===== src/rtl/tfacc_outbuf.sv =====
// tfacc_outbuf: collects byte-wide core result writes into 16-byte lines.
// Each line has per-byte strobes. Closed lines wait in a small FIFO, and
// each one is written out as a single-beat 128-bit AXI4 write.
module tfacc_outbuf #(
  parameter int FIFO_DEPTH = 4,
  parameter int ADDR_WIDTH = 40
) (
  input  logic                  clk,
  input  logic                  reset,
  input  logic                  o_we,
  input  logic [31:0]           o_adr,
  input  logic [7:0]            o_d,
  output logic                  o_rdy,
  input  logic                  flush,
  output logic                  busy,
  output logic                  err,
  output logic [3:0]            M00_AXI_AWID,
  output logic [ADDR_WIDTH-1:0] M00_AXI_AWADDR,
  output logic [7:0]            M00_AXI_AWLEN,
  output logic [2:0]            M00_AXI_AWSIZE,
  output logic [1:0]            M00_AXI_AWBURST,
  output logic [3:0]            M00_AXI_AWCACHE,
  output logic [2:0]            M00_AXI_AWPROT,
  output logic                  M00_AXI_AWVALID,
  input  logic                  M00_AXI_AWREADY,
  output logic [127:0]          M00_AXI_WDATA,
  output logic [15:0]           M00_AXI_WSTRB,
  output logic                  M00_AXI_WLAST,
  output logic                  M00_AXI_WVALID,
  input  logic                  M00_AXI_WREADY,
  input  logic [1:0]            M00_AXI_BRESP,
  input  logic                  M00_AXI_BVALID,
  output logic                  M00_AXI_BREADY
);

  localparam int PW = $clog2(FIFO_DEPTH);
  localparam logic [PW:0] DEPTH_CNT = (PW+1)'(FIFO_DEPTH);

  typedef enum logic [1:0] {S_IDLE, S_XFER, S_RESP} state_t;

  // Open (coalescing) line
  logic [27:0]  tag_q, tag_d;
  logic [127:0] data_q, data_d;
  logic [15:0]  strb_q, strb_d;
  logic         valid_q, valid_d;
  logic         flush_pend_q, flush_pend_d;

  // Closed-line FIFO storage and pointers
  logic [27:0]  mem_tag  [FIFO_DEPTH];
  logic [127:0] mem_data [FIFO_DEPTH];
  logic [15:0]  mem_strb [FIFO_DEPTH];
  logic [PW-1:0] wr_ptr_q, rd_ptr_q;
  logic [PW:0]   count_q;

  // Write channel FSM and output registers
  state_t                state_q, state_d;
  logic                  awvalid_q, awvalid_d;
  logic                  wvalid_q, wvalid_d;
  logic                  bready_q, bready_d;
  logic                  err_q, err_d;
  logic [ADDR_WIDTH-1:0] awaddr_q;
  logic [127:0]          wdata_q;
  logic [15:0]           wstrb_q;

  logic fifo_full, fifo_empty, accept, tag_hit, flush_do, push, pop;

  assign fifo_full  = (count_q == DEPTH_CNT);
  assign fifo_empty = (count_q == '0);
  assign o_rdy      = !fifo_full;
  assign accept     = o_we && !fifo_full;
  assign tag_hit    = valid_q && (tag_q == o_adr[31:4]);
  // Flush only proceeds in a cycle with no write so it never races a merge.
  assign flush_do   = !o_we && !fifo_full && flush_pend_q;
  // Both close paths push the current open line as it stands.
  assign push       = (accept && valid_q && !tag_hit) || (flush_do && valid_q);

  // Open-line next state: merge, reopen on tag change, close on flush.
  always_comb begin
    tag_d        = tag_q;
    data_d       = data_q;
    strb_d       = strb_q;
    valid_d      = valid_q;
    flush_pend_d = flush_pend_q;
    if (flush_do) begin
      valid_d      = 1'b0;
      flush_pend_d = 1'b0;
    end
    if (accept) begin
      if (tag_hit) begin
        data_d[{o_adr[3:0], 3'b000} +: 8] = o_d;
        strb_d[o_adr[3:0]]                = 1'b1;
      end else begin
        tag_d                             = o_adr[31:4];
        data_d                            = '0;
        data_d[{o_adr[3:0], 3'b000} +: 8] = o_d;
        strb_d                            = 16'h0001 << o_adr[3:0];
        valid_d                           = 1'b1;
      end
    end
    if (flush) flush_pend_d = 1'b1;
  end

  // Open-line state registers.
  always_ff @(posedge clk or posedge reset) begin
    if (reset) begin
      tag_q        <= '0;
      data_q       <= '0;
      strb_q       <= '0;
      valid_q      <= 1'b0;
      flush_pend_q <= 1'b0;
    end else begin
      tag_q        <= tag_d;
      data_q       <= data_d;
      strb_q       <= strb_d;
      valid_q      <= valid_d;
      flush_pend_q <= flush_pend_d;
    end
  end

  // FIFO storage: plain RAM write port, contents need no reset.
  always_ff @(posedge clk) begin
    if (push) begin
      mem_tag[wr_ptr_q]  <= tag_q;
      mem_data[wr_ptr_q] <= data_q;
      mem_strb[wr_ptr_q] <= strb_q;
    end
  end

  // FIFO pointers and occupancy; simultaneous push and pop leaves count alone.
  always_ff @(posedge clk or posedge reset) begin
    if (reset) begin
      wr_ptr_q <= '0;
      rd_ptr_q <= '0;
      count_q  <= '0;
    end else begin
      if (push) wr_ptr_q <= wr_ptr_q + 1'b1;
      if (pop)  rd_ptr_q <= rd_ptr_q + 1'b1;
      case ({push, pop})
        2'b10:   count_q <= count_q + 1'b1;
        2'b01:   count_q <= count_q - 1'b1;
        default: count_q <= count_q;
      endcase
    end
  end

  // Write FSM next state: AW and W complete independently, then wait for B.
  always_comb begin
    state_d   = state_q;
    awvalid_d = awvalid_q;
    wvalid_d  = wvalid_q;
    bready_d  = bready_q;
    err_d     = err_q;
    pop       = 1'b0;
    case (state_q)
      S_IDLE: begin
        if (!fifo_empty) begin
          pop       = 1'b1;
          awvalid_d = 1'b1;
          wvalid_d  = 1'b1;
          state_d   = S_XFER;
        end
      end
      S_XFER: begin
        if (awvalid_q && M00_AXI_AWREADY) awvalid_d = 1'b0;
        if (wvalid_q && M00_AXI_WREADY)   wvalid_d  = 1'b0;
        if (!awvalid_d && !wvalid_d) begin
          bready_d = 1'b1;
          state_d  = S_RESP;
        end
      end
      S_RESP: begin
        if (M00_AXI_BVALID) begin
          if (M00_AXI_BRESP != 2'b00) err_d = 1'b1;
          bready_d = 1'b0;
          state_d  = S_IDLE;
        end
      end
      default: state_d = S_IDLE;
    endcase
  end

  // FSM state, handshake flags and the registered read of the FIFO head.
  always_ff @(posedge clk or posedge reset) begin
    if (reset) begin
      state_q   <= S_IDLE;
      awvalid_q <= 1'b0;
      wvalid_q  <= 1'b0;
      bready_q  <= 1'b0;
      err_q     <= 1'b0;
      awaddr_q  <= '0;
      wdata_q   <= '0;
      wstrb_q   <= '0;
    end else begin
      state_q   <= state_d;
      awvalid_q <= awvalid_d;
      wvalid_q  <= wvalid_d;
      bready_q  <= bready_d;
      err_q     <= err_d;
      if (pop) begin
        awaddr_q <= {{(ADDR_WIDTH-32){1'b0}}, mem_tag[rd_ptr_q], 4'h0};
        wdata_q  <= mem_data[rd_ptr_q];
        wstrb_q  <= mem_strb[rd_ptr_q];
      end
    end
  end

  assign busy            = valid_q || flush_pend_q || !fifo_empty || (state_q != S_IDLE);
  assign err             = err_q;
  assign M00_AXI_AWID    = 4'h0;
  assign M00_AXI_AWADDR  = awaddr_q;
  assign M00_AXI_AWLEN   = 8'h00;
  assign M00_AXI_AWSIZE  = 3'b100;
  assign M00_AXI_AWBURST = 2'b01;
  assign M00_AXI_AWCACHE = 4'b0011;
  assign M00_AXI_AWPROT  = 3'b000;
  assign M00_AXI_AWVALID = awvalid_q;
  assign M00_AXI_WDATA   = wdata_q;
  assign M00_AXI_WSTRB   = wstrb_q;
  assign M00_AXI_WLAST   = wvalid_q;
  assign M00_AXI_WVALID  = wvalid_q;
  assign M00_AXI_BREADY  = bready_q;

endmodule


===== config.mk =====
export PLATFORM = ihp-sg13g2
export DESIGN_NAME = tfacc_outbuf
export DESIGN_NICKNAME = d
export VERILOG_FILES = /design/src/rtl/tfacc_outbuf.sv
export SDC_FILE = /design/constraint.sdc
export NUM_CORES = 1
export LEC_CHECK = 0
export BUFFER_PORTS_ARGS = -buffer_cell sg13g2_buf_2
export CAP_MARGIN = 15
export CORE_ASPECT_RATIO = 0.9
export CORE_MARGIN = 18
export CORE_UTILIZATION = 38
export DETAILED_ROUTE_END_ITERATION = 8
export PLACE_DENSITY_LB_ADDON = 0.05
export SETUP_SLACK_MARGIN = 0.02
export SYNTH_ARGS = -nofsm -noshare
export SYNTH_HDL_FRONTEND = slang
export SYNTH_SLANG_ARGS = --single-unit
export TNS_END_PERCENT = 5

===== constraint.sdc =====
create_clock -name clk -period 7.75 [get_ports clk]
set_input_delay 1.1625 -clock clk [delete_from_list [all_inputs] [get_ports clk]]
set_output_delay 1.1625 -clock clk [all_outputs]
set_load 0.02 [all_outputs]

Word-level counts from Yosys, hierarchy flattened --
Memories as Yosys holds them, arrays and structs flattened. A register that Yosys moved wholly into a read port is not among the register bits. Index checks and enable logic that the tools add are counted. Widths: inputs -> output; s select.
Word-level totals: memories 3, register bits after elaboration 187, output and inout bits 215, memory bits (writable) 688
Memory list:
- mem_data | depth 4, bits a word 128, read ports 1, clocked after Yosys merged registers in 1, wr ports 1, RTL line 50 | logic [127:0] mem_data [FIFO_DEPTH];
- mem_tag | depth 4, bits a word 28, read ports 1, clocked after Yosys merged registers in 1, wr ports 1, RTL line 49 | logic [27:0] mem_tag [FIFO_DEPTH];
- mem_strb | depth 4, bits a word 16, read ports 1, clocked after Yosys merged registers in 1, wr ports 1, RTL line 51 | logic [15:0] mem_strb [FIFO_DEPTH];
Operators by class: magnitude comparators 2, bitwise operators 3, equal/unequal tests 9, add/subtract/negate cells 5, shift operators 3, mux-type cells 29, reduce and logical (&&, ||, !) cells 34
Operators by type and width (number):
- $and 128x128->128 | 1
- $bwmux 128 | 1
- $mux 128 | 1
- $shift 8x9->128 const A | 1
- $shiftx 8x9->128 | 1
- $eq 28x28->1 | 1
- $mux 1 | 17
- $mux 16 | 1
- $or 16x16->16 | 1
- $shl 1x4->16 const A | 1
- $reduce_bool 2->1 | 6
- $logic_and 1x1->1 | 11
- $neg 7->9 | 1
- $reduce_and 3->1 | 3
- $logic_not 1->1 | 6
- $mux 2 | 3
- $ne 2x2->1 const B | 3
- $pmux 1 s2 | 3
- $pmux 2 s3 | 1
- $pmux 3 s2 | 1
- $lt 4x5->1 const B | 1
- $add 2x1->2 const B | 2
- $demux 1 s4 | 1
- $eq 2x1->1 const B | 2
- other kinds (10) | 15

Depth between registers and ports, before layout --
Gate-level depths: netlist (run 1).
depth after elaboration 8, gate-level depth with buffers 12

Least setup slack after synthesis (run 1) --
OpenSTA, ideal clock, no wires.
kind in2reg, from input port o_adr[26], to memory mem_tag[0][21], path slack 5.289 ns, buffers on the path 4, arrival time 2.339 ns, setup time 0.122 ns, stages 10, cells stage by stage xnor2_1 -> nand4_1 -> nor4_2 -> a21oi_2 -> buf_4 -> o21ai_1 -> buf_8 -> buf_16 -> buf_16 -> mux2_1
On the way: cells in the longest elaborated chain, start to end 7
RTL lines:
- from (decl) | RTL line 11 | input logic [31:0] o_adr,
- $eq 28x28->1 | RTL line 71 | assign tag_hit = valid_q && (tag_q == o_adr[31:4]);
- $logic_and 1x1->1 | RTL line 71
- $logic_not 1->1 | RTL line 75 | assign push = (accept && valid_q && !tag_hit) || (flush_do && valid_q);
- $logic_and 1x1->1 | RTL line 75
- $logic_or 1x1->1 | RTL line 75
- $mux 1 | RTL line 122 | if (push) begin
- $mux 1 (not written as such) | RTL line 123 | mem_tag[wr_ptr_q] <= tag_q;
- to (decl) | RTL line 49
Every way passes these cells.

Worst setup path in the final report (run 1) --
from input port o_adr[22], to memory mem_data[0][38]
On the way: cells in the longest elaborated chain, start to end 7
RTL lines:
- $eq 28x28->1 | RTL line 71
- $logic_and 1x1->1 | RTL line 71
- $logic_not 1->1 | RTL line 75
- $logic_and 1x1->1 | RTL line 75
- $logic_or 1x1->1 | RTL line 75
- $mux 1 | RTL line 122
- $mux 1 (not written as such) | RTL line 124 | mem_data[wr_ptr_q] <= data_q;
- to (decl) | RTL line 50
Every way passes these cells.

==> reports/qor.yml, run 1 <==
sw_frac_of_total_pct: 20.4
wire_per_inst_microns: 39.7
layout-drive-gt1-share_pct: 10.3
cellLeakagePower_uw: 8.35
max_cap_violations: 0
drv_fanout: 1
drv_slew: 0
io_pins: 264
finalHoldViolCount: 0
power.clock.fraction_pct: 27.3
tap_cells: 0
instances_no_fill: 4066
ctsHoldBuffers: 0
die-area_sq_um: 257000
gp_congestion: 0.469
start_util_pct: 38.4
hold_ws_ps: 311
viasPerCell: 6.07
h-tree-depth: 5
synth-seq-cells: 1047
crit_path_start_kind: "input port"
grt_use_total_pct: 8.00
wirelength_microns: 162000
failed_checks: "fanout limit"
crit_fanout: 8
core_sq_um: 219000
grt_start_max_net_pins: 17
ant_nets: 0
setup_ws_ps: 3730
die_y_microns: 483
ir_worst_vdd_mv: 4.73
cts_tree: "done"
dp_slack_ps: 3150
fmax_ghz: 0.249
required_ps: 8050
via_count: 24700
cp.arrival_ps: 4310
die_w_microns: 532
fin_crit_ps: 4020
grt_pass1_vias: 27900
syn_avg_cell_area_sq_um: 27.5
layout_common_cells: "dfrbpq_1 (1047), mux2_1 (888), tiehi (692)"
final_common_cell: "dfrbpq_1"
rsz0062_at_grt: "false"
synth_area_sq_um: 84200
netlist_instances: 3063
grt_pass1_wl_microns: 235000
antenna_found_initial: 0
grt-ovfl-total: 0
p_comb_share_pct: 21.8
period_share_pct: 51.8
rows: 117
intPower_uw: 15000
clock-sinks: 1047
placedCellCount: 3882
clk_latency_ps: 420
outcome: "finished with violations"
area_delta_synth_final_pct: 14.6
port_buffers: 227
cts_root_buf: "buf_16"
hold_class: "flop to flop"
cts_resized: 0
clock_skew_ps: 14.3
remaining_drc_errors: 0
first_pass_iters: 4
clockBufferDepth: 4
setup_viol: 0
worst_pin_slew_ps: 672
yosysWarnings: 1
power_uw: 18800
dp_hpwl_microns: 119000
max-slew-margin-rel_pct: 73.2
synth_cell_types: 32
numCtsBuffers: 180
layout.nets: 4113
antennaDiodeCount: 0
drt_iter0_markers: 869
postCtsSetupBuffers: 0
crit_path_end_kind: "flop"
setup_tns_ps: 0
clk_pin_slew_ps: 30
synth_top_flop_cell: "dfrbpq_1"
seq_area_frac_synth_pct: 60.9
pwr-share-seq_pct: 51.0
powerDensity_nw_per_um2: 195
nFillCells: 12200
worstSetupPathType: "input port to flop"
p_switching_uw: 3840
[flip-flops by register name, summed over array words and instances, names as in the netlist]
register         cells
valid_q              1
M00_AXI_BREADY       1
state_q              2
M00_AXI_AWADDR      28
mem_strb            64
M00_AXI_WDATA      128
wr_ptr_q             2
mem_data           512
M00_AXI_WSTRB       16
count_q              3
M00_AXI_AWVALID      1
rd_ptr_q             2
err                  1
M00_AXI_WLAST        1
mem_tag            112
data_q             128
flush_pend_q         1
tag_q               28
strb_q              16
[cell type report]
cell class / count / area, sq um / share of cell area (%)
Clock inverter: 1 / 5.44 / 0.00564
Multi-Input combinational cell: 1532 / 27100 / 28.1
Tie cell: 724 / 5250 / 5.45
Timing Repair Buffer: 533 / 4290 / 4.44
Clock buffer: 183 / 8300 / 8.60
Inverter: 46 / 250 / 0.260
Sequential cell: 1047 / 51300 / 53.2
[worst paths after layout]
check                               start            endpoint  slack, ps  depth (start not counted)
worst min-delay path                  err                 err        310                          1
worst min register to register        err                 err        310                          1
min in group asynchronous           reset   M00_AXI_WDATA[56]       1090                          2
worst max register to register  tag_q[18]     mem_data[0][38]       4280                         11
max in group asynchronous           reset  M00_AXI_AWADDR[20]       4930                          9
worst max-delay path            o_adr[22]     mem_data[0][38]       3730                         12
[cells in the mapped netlist, types with 17 or more instances]
cell	number	area share (%)
mux4_1	172	7.8
mux2_1	888	19
dfrbpq_1	1047	61
buf_2	61	0.66
buf_4	17	0.29
buf_1	273	2.4
buf_8	51	1.4
nor2_1	43	0.37
nand3_1	60	0.65
a21o_1	35	0.53
buf_16	34	1.8
nand2_1	109	0.94
o21ai_1	122	1.3
xnor2_1	27	0.47
inv_1	46	0.30
[worst max-delay path: stages]
cell	delay (ps)
buf_2	70
xnor2_1	150
nand4_1	360
nor4_2	280
a21oi_2	240
buf_1	240
o21ai_1	450
buf_1	290
buf_1	270
buf_1	320
buf_1	270
mux2_1	210
[layer usage]
| metal | vias to the layer above | wire, microns | global-route usage [%] |
|---|---|---|---|
| Metal5 | - | 2 | 0 |
| Metal4 | 2 | 1750 | 0.171 |
| Metal3 | 186 | 73700 | 13.5 |
| Metal2 | 11400 | 86100 | 18.8 |
| Metal1 | 13100 | - | - |
[metrics by stage]
stage | cell area [sq um] | utilization, %
2_1_floorplan | 89400 | -
3_3_place_gp | 88200 | 40.2
3_5_place_dp | 88200 | 40.2
4_1_cts | 96500 | 44.0
5_1_grt | 96500 | 44.0
6_report | 96500 | 44.0
[power groups by stage]
stage / Clock, uW / Combinational, uW / Sequential [uW]
final: 5130 / 4110 / 9600
after global routing: 5400 / 4430 / 9720
after CTS: 5190 / 4210 / 9630
after detailed placement: 0 / 4190 / 9680
after global placement: 0 / 4190 / 9630
after floorplan: 0 / 3390 / 9660
[cells by family (layout without fill, tap and decap cells)]
logic type | count (synthesis) | in the layout | synth area share, %
mux | 1060 | 1060 | 26.9
flops | 1047 | 1047 | 60.9
buf+inv | 482 | 763 | 6.86
simple gates | 261 | 261 | 2.58
compound gates | 175 | 175 | 2.06
xor+xnor | 36 | 36 | 0.621
other cells | 2 | 724 | 0.0172
(Power assumes the default switching activity.)
==> inputs of run 2 (changes only) <==
==> constraint.sdc (replaced) <==
create_clock -name clk -period 3.3 [get_ports clk]
set_input_delay 0.495 -clock clk [delete_from_list [all_inputs] [get_ports clk]]
set_output_delay 0.495 -clock clk [all_outputs]
set_load 0.02 [all_outputs]
==> run 2 against run 1 <==
  * Power grew 140%
  * Highest routed layer unchanged
  * Critical path depth shrank 4
  * Hold slack lost 87 ps
  * Setup slack lost 2900 ps
  * Wire length grew 2.1%
  * The flow still finishes with violations (fanout limit)
  * Via count grew 1.3%
  * Sequential power grew 130%
  * Critical endpoint is now mem_strb[2][10]
  * First-iteration DRC count grew 23%
  * Register-to-register slack lost 3500 ps
  * Global-route usage grew 0.16 points
==> reports/qor.yml, run 2 (synthesis gave the netlist of run 1 again) <==
outcome: "finished with violations"
failed_checks: "fanout limit"
drv_slew: 0
power_uw: 44500
via_count: 25000
wl_metal4_microns: 1740
max_cap_violations: 0
reg2reg_depth: 8
crit_start: "tag_q[18]"
postCtsSetupBuffers: 0
setup_tns_ps: 0
r2r_slack_ps: 820
tap_cells: 0
rsz0062_at_grt: "false"
die_w_microns: 532
crit_path_start_kind: "flop"
cts_tree: "done"
grt_pass1_wl_microns: 239000
fmax_ghz: 0.403
io_pins: 264
layout-drive-gt1-share_pct: 11.8
setup_ws_ps: 818
area_delta_synth_final_pct: 15.5
clk_pin_slew_ps: 20
h-tree-depth: 5
layout_common_cells: "dfrbpq_1 (1047), mux2_1 (888), tiehi (692)"
clock_skew_ps: 15.2
drt_iter0_markers: 1066
worstSetupPathType: "flop to flop"
first_pass_iters: 4
r2r-start: "tag_q[18]"
setup_viol: 0
placedCellCount: 3933
cp.arrival_ps: 2780
wl_metal2_microns: 85300
port_buffers: 227
ir_worst_vdd_mv: 8.17
cts_root_buf: "buf_16"
final-seq-area_sq_um: 51300
layout.nets: 4164
crit_path_end_kind: "flop"
cp-endpoint: "mem_strb[2][10]"
required_ps: 3600
cts_resized: 0
start_util_pct: 38.4
cellLeakagePower_uw: 8.33
dp_slack_ps: 434
viasPerCell: 6.07
drv_fanout: 1
instances_no_fill: 4120
multi_input_area_sq_um: 27100
whs_path_depth: 2
grt_use_total_pct: 8.15
worst_pin_slew_ps: 900
grt_start_max_net_pins: 17
finish.utilization_pct: 44.3
largest_register_ffs: 512
largest_register: "mem_data"
remaining_drc_errors: 0
metal3_length_microns: 77900
gp_congestion: 0.463
die-area_sq_um: 257000
clk_latency_ps: 420
finalHoldViolCount: 0
grt-ovfl-total: 0
grt_pass1_vias: 28300
max-slew-margin-rel_pct: 64.1
hold_class: "input port to flop"
crit_fanout: 8
r2r_end: "mem_strb[2][10]"
ant_nets: 0
clock-sinks: 1047
rows: 117
period_share_pct: 75.2
ctsHoldBuffers: 0
wire_per_inst_microns: 40.0
antenna_found_initial: 3
nFillCells: 12200
clockBufferDepth: 4
core_sq_um: 219000
final_common_cell: "dfrbpq_1"
wirelength_microns: 165000
fin_crit_ps: 2480
numCtsBuffers: 180
die_y_microns: 483
dp_hpwl_microns: 122000
powerDensity_nw_per_um2: 458
## run 2: cell types whose count changed in the layout (fill, tap and decap cells not counted)
cell	delta
buf_1	-14
buf_2	+38
antennanp	+3
inv_4	+1
buf_4	+20
inv_1	-1
buf_8	+7
## run 2: power by group
| group | internal [uW] | switching (uW) | total, uW |
|---|---|---|---|
| sequential | 21300 | 1200 | 22500 |
| clock | 8070 | 3980 | 12100 |
| combinational | 5970 | 3960 | 9930 |
| total | 35400 | 9140 | 44500 |
## run 2: area by class of cell
class / count / area share, %
timing repair buffer: 584 / 5.13
sequential: 1047 / 52.8
multi-input combinational: 1532 / 27.9
inverter: 46 / 0.263
clock inverter: 1 / 0.00560
clock buffer: 183 / 8.54
antenna: 3 / 0.0168
tie: 724 / 5.41
## run 2: stage by stage
stage	hold slack [ps]	area, sq um
floorplan	299	89400
global placement	289	88900
detailed placement	302	88900
CTS	95.2	97200
global route	102	97200
finish	224	97200
## run 2: how the worst min path moves through the flow
stage	from	end
after global placement	M00_AXI_BREADY	M00_AXI_BREADY
after CTS	M00_AXI_BVALID	state_q[1]
after detailed placement	M00_AXI_BREADY	M00_AXI_BREADY
after floorplan	mem_data[2][0]	mem_data[2][0]
after global routing	M00_AXI_BVALID	state_q[1]
final	M00_AXI_BVALID	state_q[1]
## run 2: layer usage
metal / global-route usage, % / vias to the layer above / share of wire, %
Metal1: - / 13100 / -
Metal5: 0 / - / 0.013
Metal2: 18.7 / 11700 / 52
Metal3: 14.3 / 157 / 47
Metal4: 0 / 4 / 1.1
## run 2: critical path, cell delays in order (launching register included)
cell and delay [ps]:
dfrbpq_1 280, xnor2_1 140, nand4_1 270, nor4_2 330, a21o_1 320, a21oi_2 330
buf_2 250, buf_1 260, mux2_1 190
==> inputs of run 3 (changes only) <==
--- a/config.mk
+++ b/config.mk
@@ -5,6 +5,7 @@
 export SDC_FILE = /design/constraint.sdc
 export NUM_CORES = 1
 export LEC_CHECK = 0
+export ABC_AREA = 1
 export BUFFER_PORTS_ARGS = -buffer_cell sg13g2_buf_2
 export CAP_MARGIN = 15
 export CORE_ASPECT_RATIO = 0.9
==> constraint.sdc (replaced) <==
create_clock -name clk -period 2.5 [get_ports clk]
set_input_delay 0.375 -clock clk [delete_from_list [all_inputs] [get_ports clk]]
set_output_delay 0.375 -clock clk [all_outputs]
set_load 0.02 [all_outputs]
==> run 3 against run 2 <==
  * The flow still finishes with violations (fanout limit)
  * Non-clock buffer count is 372 higher
  * Sequential power is 40% higher
  * Clock power is 32% higher
  * Global-route usage is 0.80 points higher
  * Via count is 45% higher
  * Register-to-register slack worse by 500 ps
  * Sequential cell count stayed put
  * Sequential share of layout area is 3.9 points lower
  * Die area is 6.4% higher
  * Synthesized cell count is 64% higher
  * Setup slack worse by 500 ps
  * Critical endpoint is now mem_data[0][48]
  * Power is 40% higher
==> reports/qor.yml, run 3 <==
outcome: "finished with violations"
failed_checks: "fanout limit"
grt_pass1_wl_microns: 285000
finalHoldViolCount: 0
synth_area_sq_um: 90000
fmax_ghz: 0.458
yosysWarnings: 1
yosys.area.top_type: "dfrbpq_1"
antenna_found_initial: 2
layout_common_cells: "o21ai_1 (1193), dfrbpq_1 (1047), tiehi (692)"
ir_worst_vdd_mv: 33.7
yosysMostFrequentCell: "o21ai_1"
numCtsBuffers: 180
area_delta_synth_final_pct: 16.7
cp.arrival_ps: 2470
tap_cells: 0
syn_avg_cell_area_sq_um: 17.9
die-area_sq_um: 273000
die_y_microns: 498
rows: 121
port_buffers: 227
required_ps: 2790
io_pins: 264
cts_root_buf: "buf_16"
placedCellCount: 6250
grt_use_total_pct: 8.96
core_sq_um: 234000
synth_common_cells: "o21ai_1 (1193), dfrbpq_1 (1047), inv_1 (550)"
start_util_pct: 38.4
dp_hpwl_microns: 150000
remaining_drc_errors: 0
max_cap_violations: 0
clockBufferDepth: 4
layout-drive-gt1-share_pct: 18.3
grt-ovfl-total: 0
synth-seq-cells: 1047
period_share_pct: 87.4
worstSetupPathType: "flop to flop"
clock_skew_ps: 14.9
layout.nets: 6481
yosys.area.top_type_share_pct: 57.0
drt_iter0_markers: 1253
largest_register: "mem_data"
gp_congestion: 0.486
h-tree-depth: 5
cts_tree: "done"
synth_top_flop_cell: "dfrbpq_1"
crit_path_start_kind: "flop"
fin_crit_ps: 2180
wirelength_microns: 192000
max-slew-margin-rel_pct: 65.0
die_w_microns: 549
clock-sinks: 1047
wire_per_inst_microns: 29.8
worst_pin_slew_ps: 879
clk_latency_ps: 430
rsz0062_at_grt: "true"
setup_tns_ps: 0
crit_path_end_kind: "flop"
largest_register_ffs: 512
cellLeakagePower_uw: 8.66
drv_slew: 0
grt_start_max_net_pins: 17
crit_fanout: 8
drv_fanout: 1
seq_area_frac_synth_pct: 57.0
first_pass_iters: 5
antennaDiodeCount: 0
clk_pin_slew_ps: 20
ant_nets: 0
synth_cell_types: 28
powerDensity_nw_per_um2: 594
netlist_instances: 5016
finalInstanceArea_sq_um: 105000
nFillCells: 14100
synth_area_leaders: "dfrbpq_1 (57%), o21ai_1 (12%), nand2_2 (6.2%)"
instances_no_fill: 6434
setup_viol: 0
dpl_cell_area_sq_um: 96700
grt_pass1_vias: 39000
via_count: 36200
hold_class: "input port to flop"
final_common_cell: "o21ai_1"
viasPerCell: 5.63
-- run 3: changes by cell type in the layout (fill, tap and decap cells not counted), moves of 66 or more --
cell	previous run	this run
buf_2	268	334
buf_1	289	521
a21oi_1	14	533
nand2_2	0	510
mux4_1	172	0
a21o_1	35	174
inv_1	46	550
nand2_1	109	276
o21ai_1	122	1193
mux2_1	888	0
buf_8	7	73
-- run 3: critical path, stage by stage, from the launching register on --
cell      delay [ps]
dfrbpq_1         290
nand2_1           90
nand3_1          110
nor2_2            70
nand2_2           50
nor2_2            40
nand2_2           70
nand2_2          120
nand2_2           60
nand2_2          110
nor3_2           310
buf_4            250
buf_4            170
buf_1            180
nand2_1           90
o21ai_1           50
-- run 3: final timing paths --
path / from / end / slack [ps] / cells after the start
setup / recovery: tag_q[26] / mem_data[0][48] / 320 / 15
hold / removal: flush / flush_pend_q / 130 / 2
setup reg to reg: tag_q[26] / mem_data[0][48] / 320 / 15
hold reg to reg: rd_ptr_q[0] / rd_ptr_q[0] / 280 / 1
max in group asynchronous: reset / M00_AXI_AWADDR[14] / 1480 / 6
min in group asynchronous: reset / M00_AXI_WDATA[66] / 230 / 2
-- run 3: stage by stage --
stage / setup WS [ps] / hold WS (ps) / utilization, % / total power (uW)
floorplan: 361 / 260 / - / 42200
global placement: 77.9 / 271 / 41.2 / 46700
detailed placement: 51.9 / 276 / 41.3 / 46800
CTS: 141 / 21.3 / 44.8 / 62900
global route: 8.08 / 15.6 / 44.8 / 65600
finish: 316 / 134 / 44.8 / 62400
-- run 3: what timing repair did --
action | in CTS | in global routing
setup buffers | 0 | 0
hold buffers | 0 | 0
endpoints found under the hold margin | 0 | 0
gates resized for setup | 0 | 1
endpoints found under the setup margin | 0 | 9
-- run 3: power breakdown --
group | total (uW) | internal [uW] | switching [uW]
Clock | 16000 | 10700 | 5380
Sequential | 31400 | 29700 | 1760
Combinational | 14900 | 5570 | 9340
-- run 3: logic make-up (layout without fill, tap and decap cells) --
kind of cell    Yosys count  after routing  synth area share (%)
compound gates         1900           1900                  19.9
xor+xnor                 16             16                 0.258
buf+inv                1013           1709                  11.9
flops                  1047           1047                  57.0
other cells               2            724                0.0161
simple gates           1038           1038                  11.0
-- run 3: final cells by class --
type                       instances  area, sq um  share of cell area (%)
clock buffer                     183         8300                    7.90
sequential                      1047        51300                    48.8
tie                              724         5250                    5.00
clock inverter                     1         5.44                 0.00518
multi-input combinational       2954        28000                    26.6
timing repair buffer             956         9000                    8.57
inverter                         569         3230                    3.07
-- run 3: routing by layer --
metal / track usage (%) / vias to the layer above / routed length, microns
Metal1: - / 19500 / -
Metal2: 19.5 / 16500 / 94400
Metal3: 16.5 / 235 / 95900
Metal4: 0 / 4 / 1350
Metal5: 0.0184 / - / 120
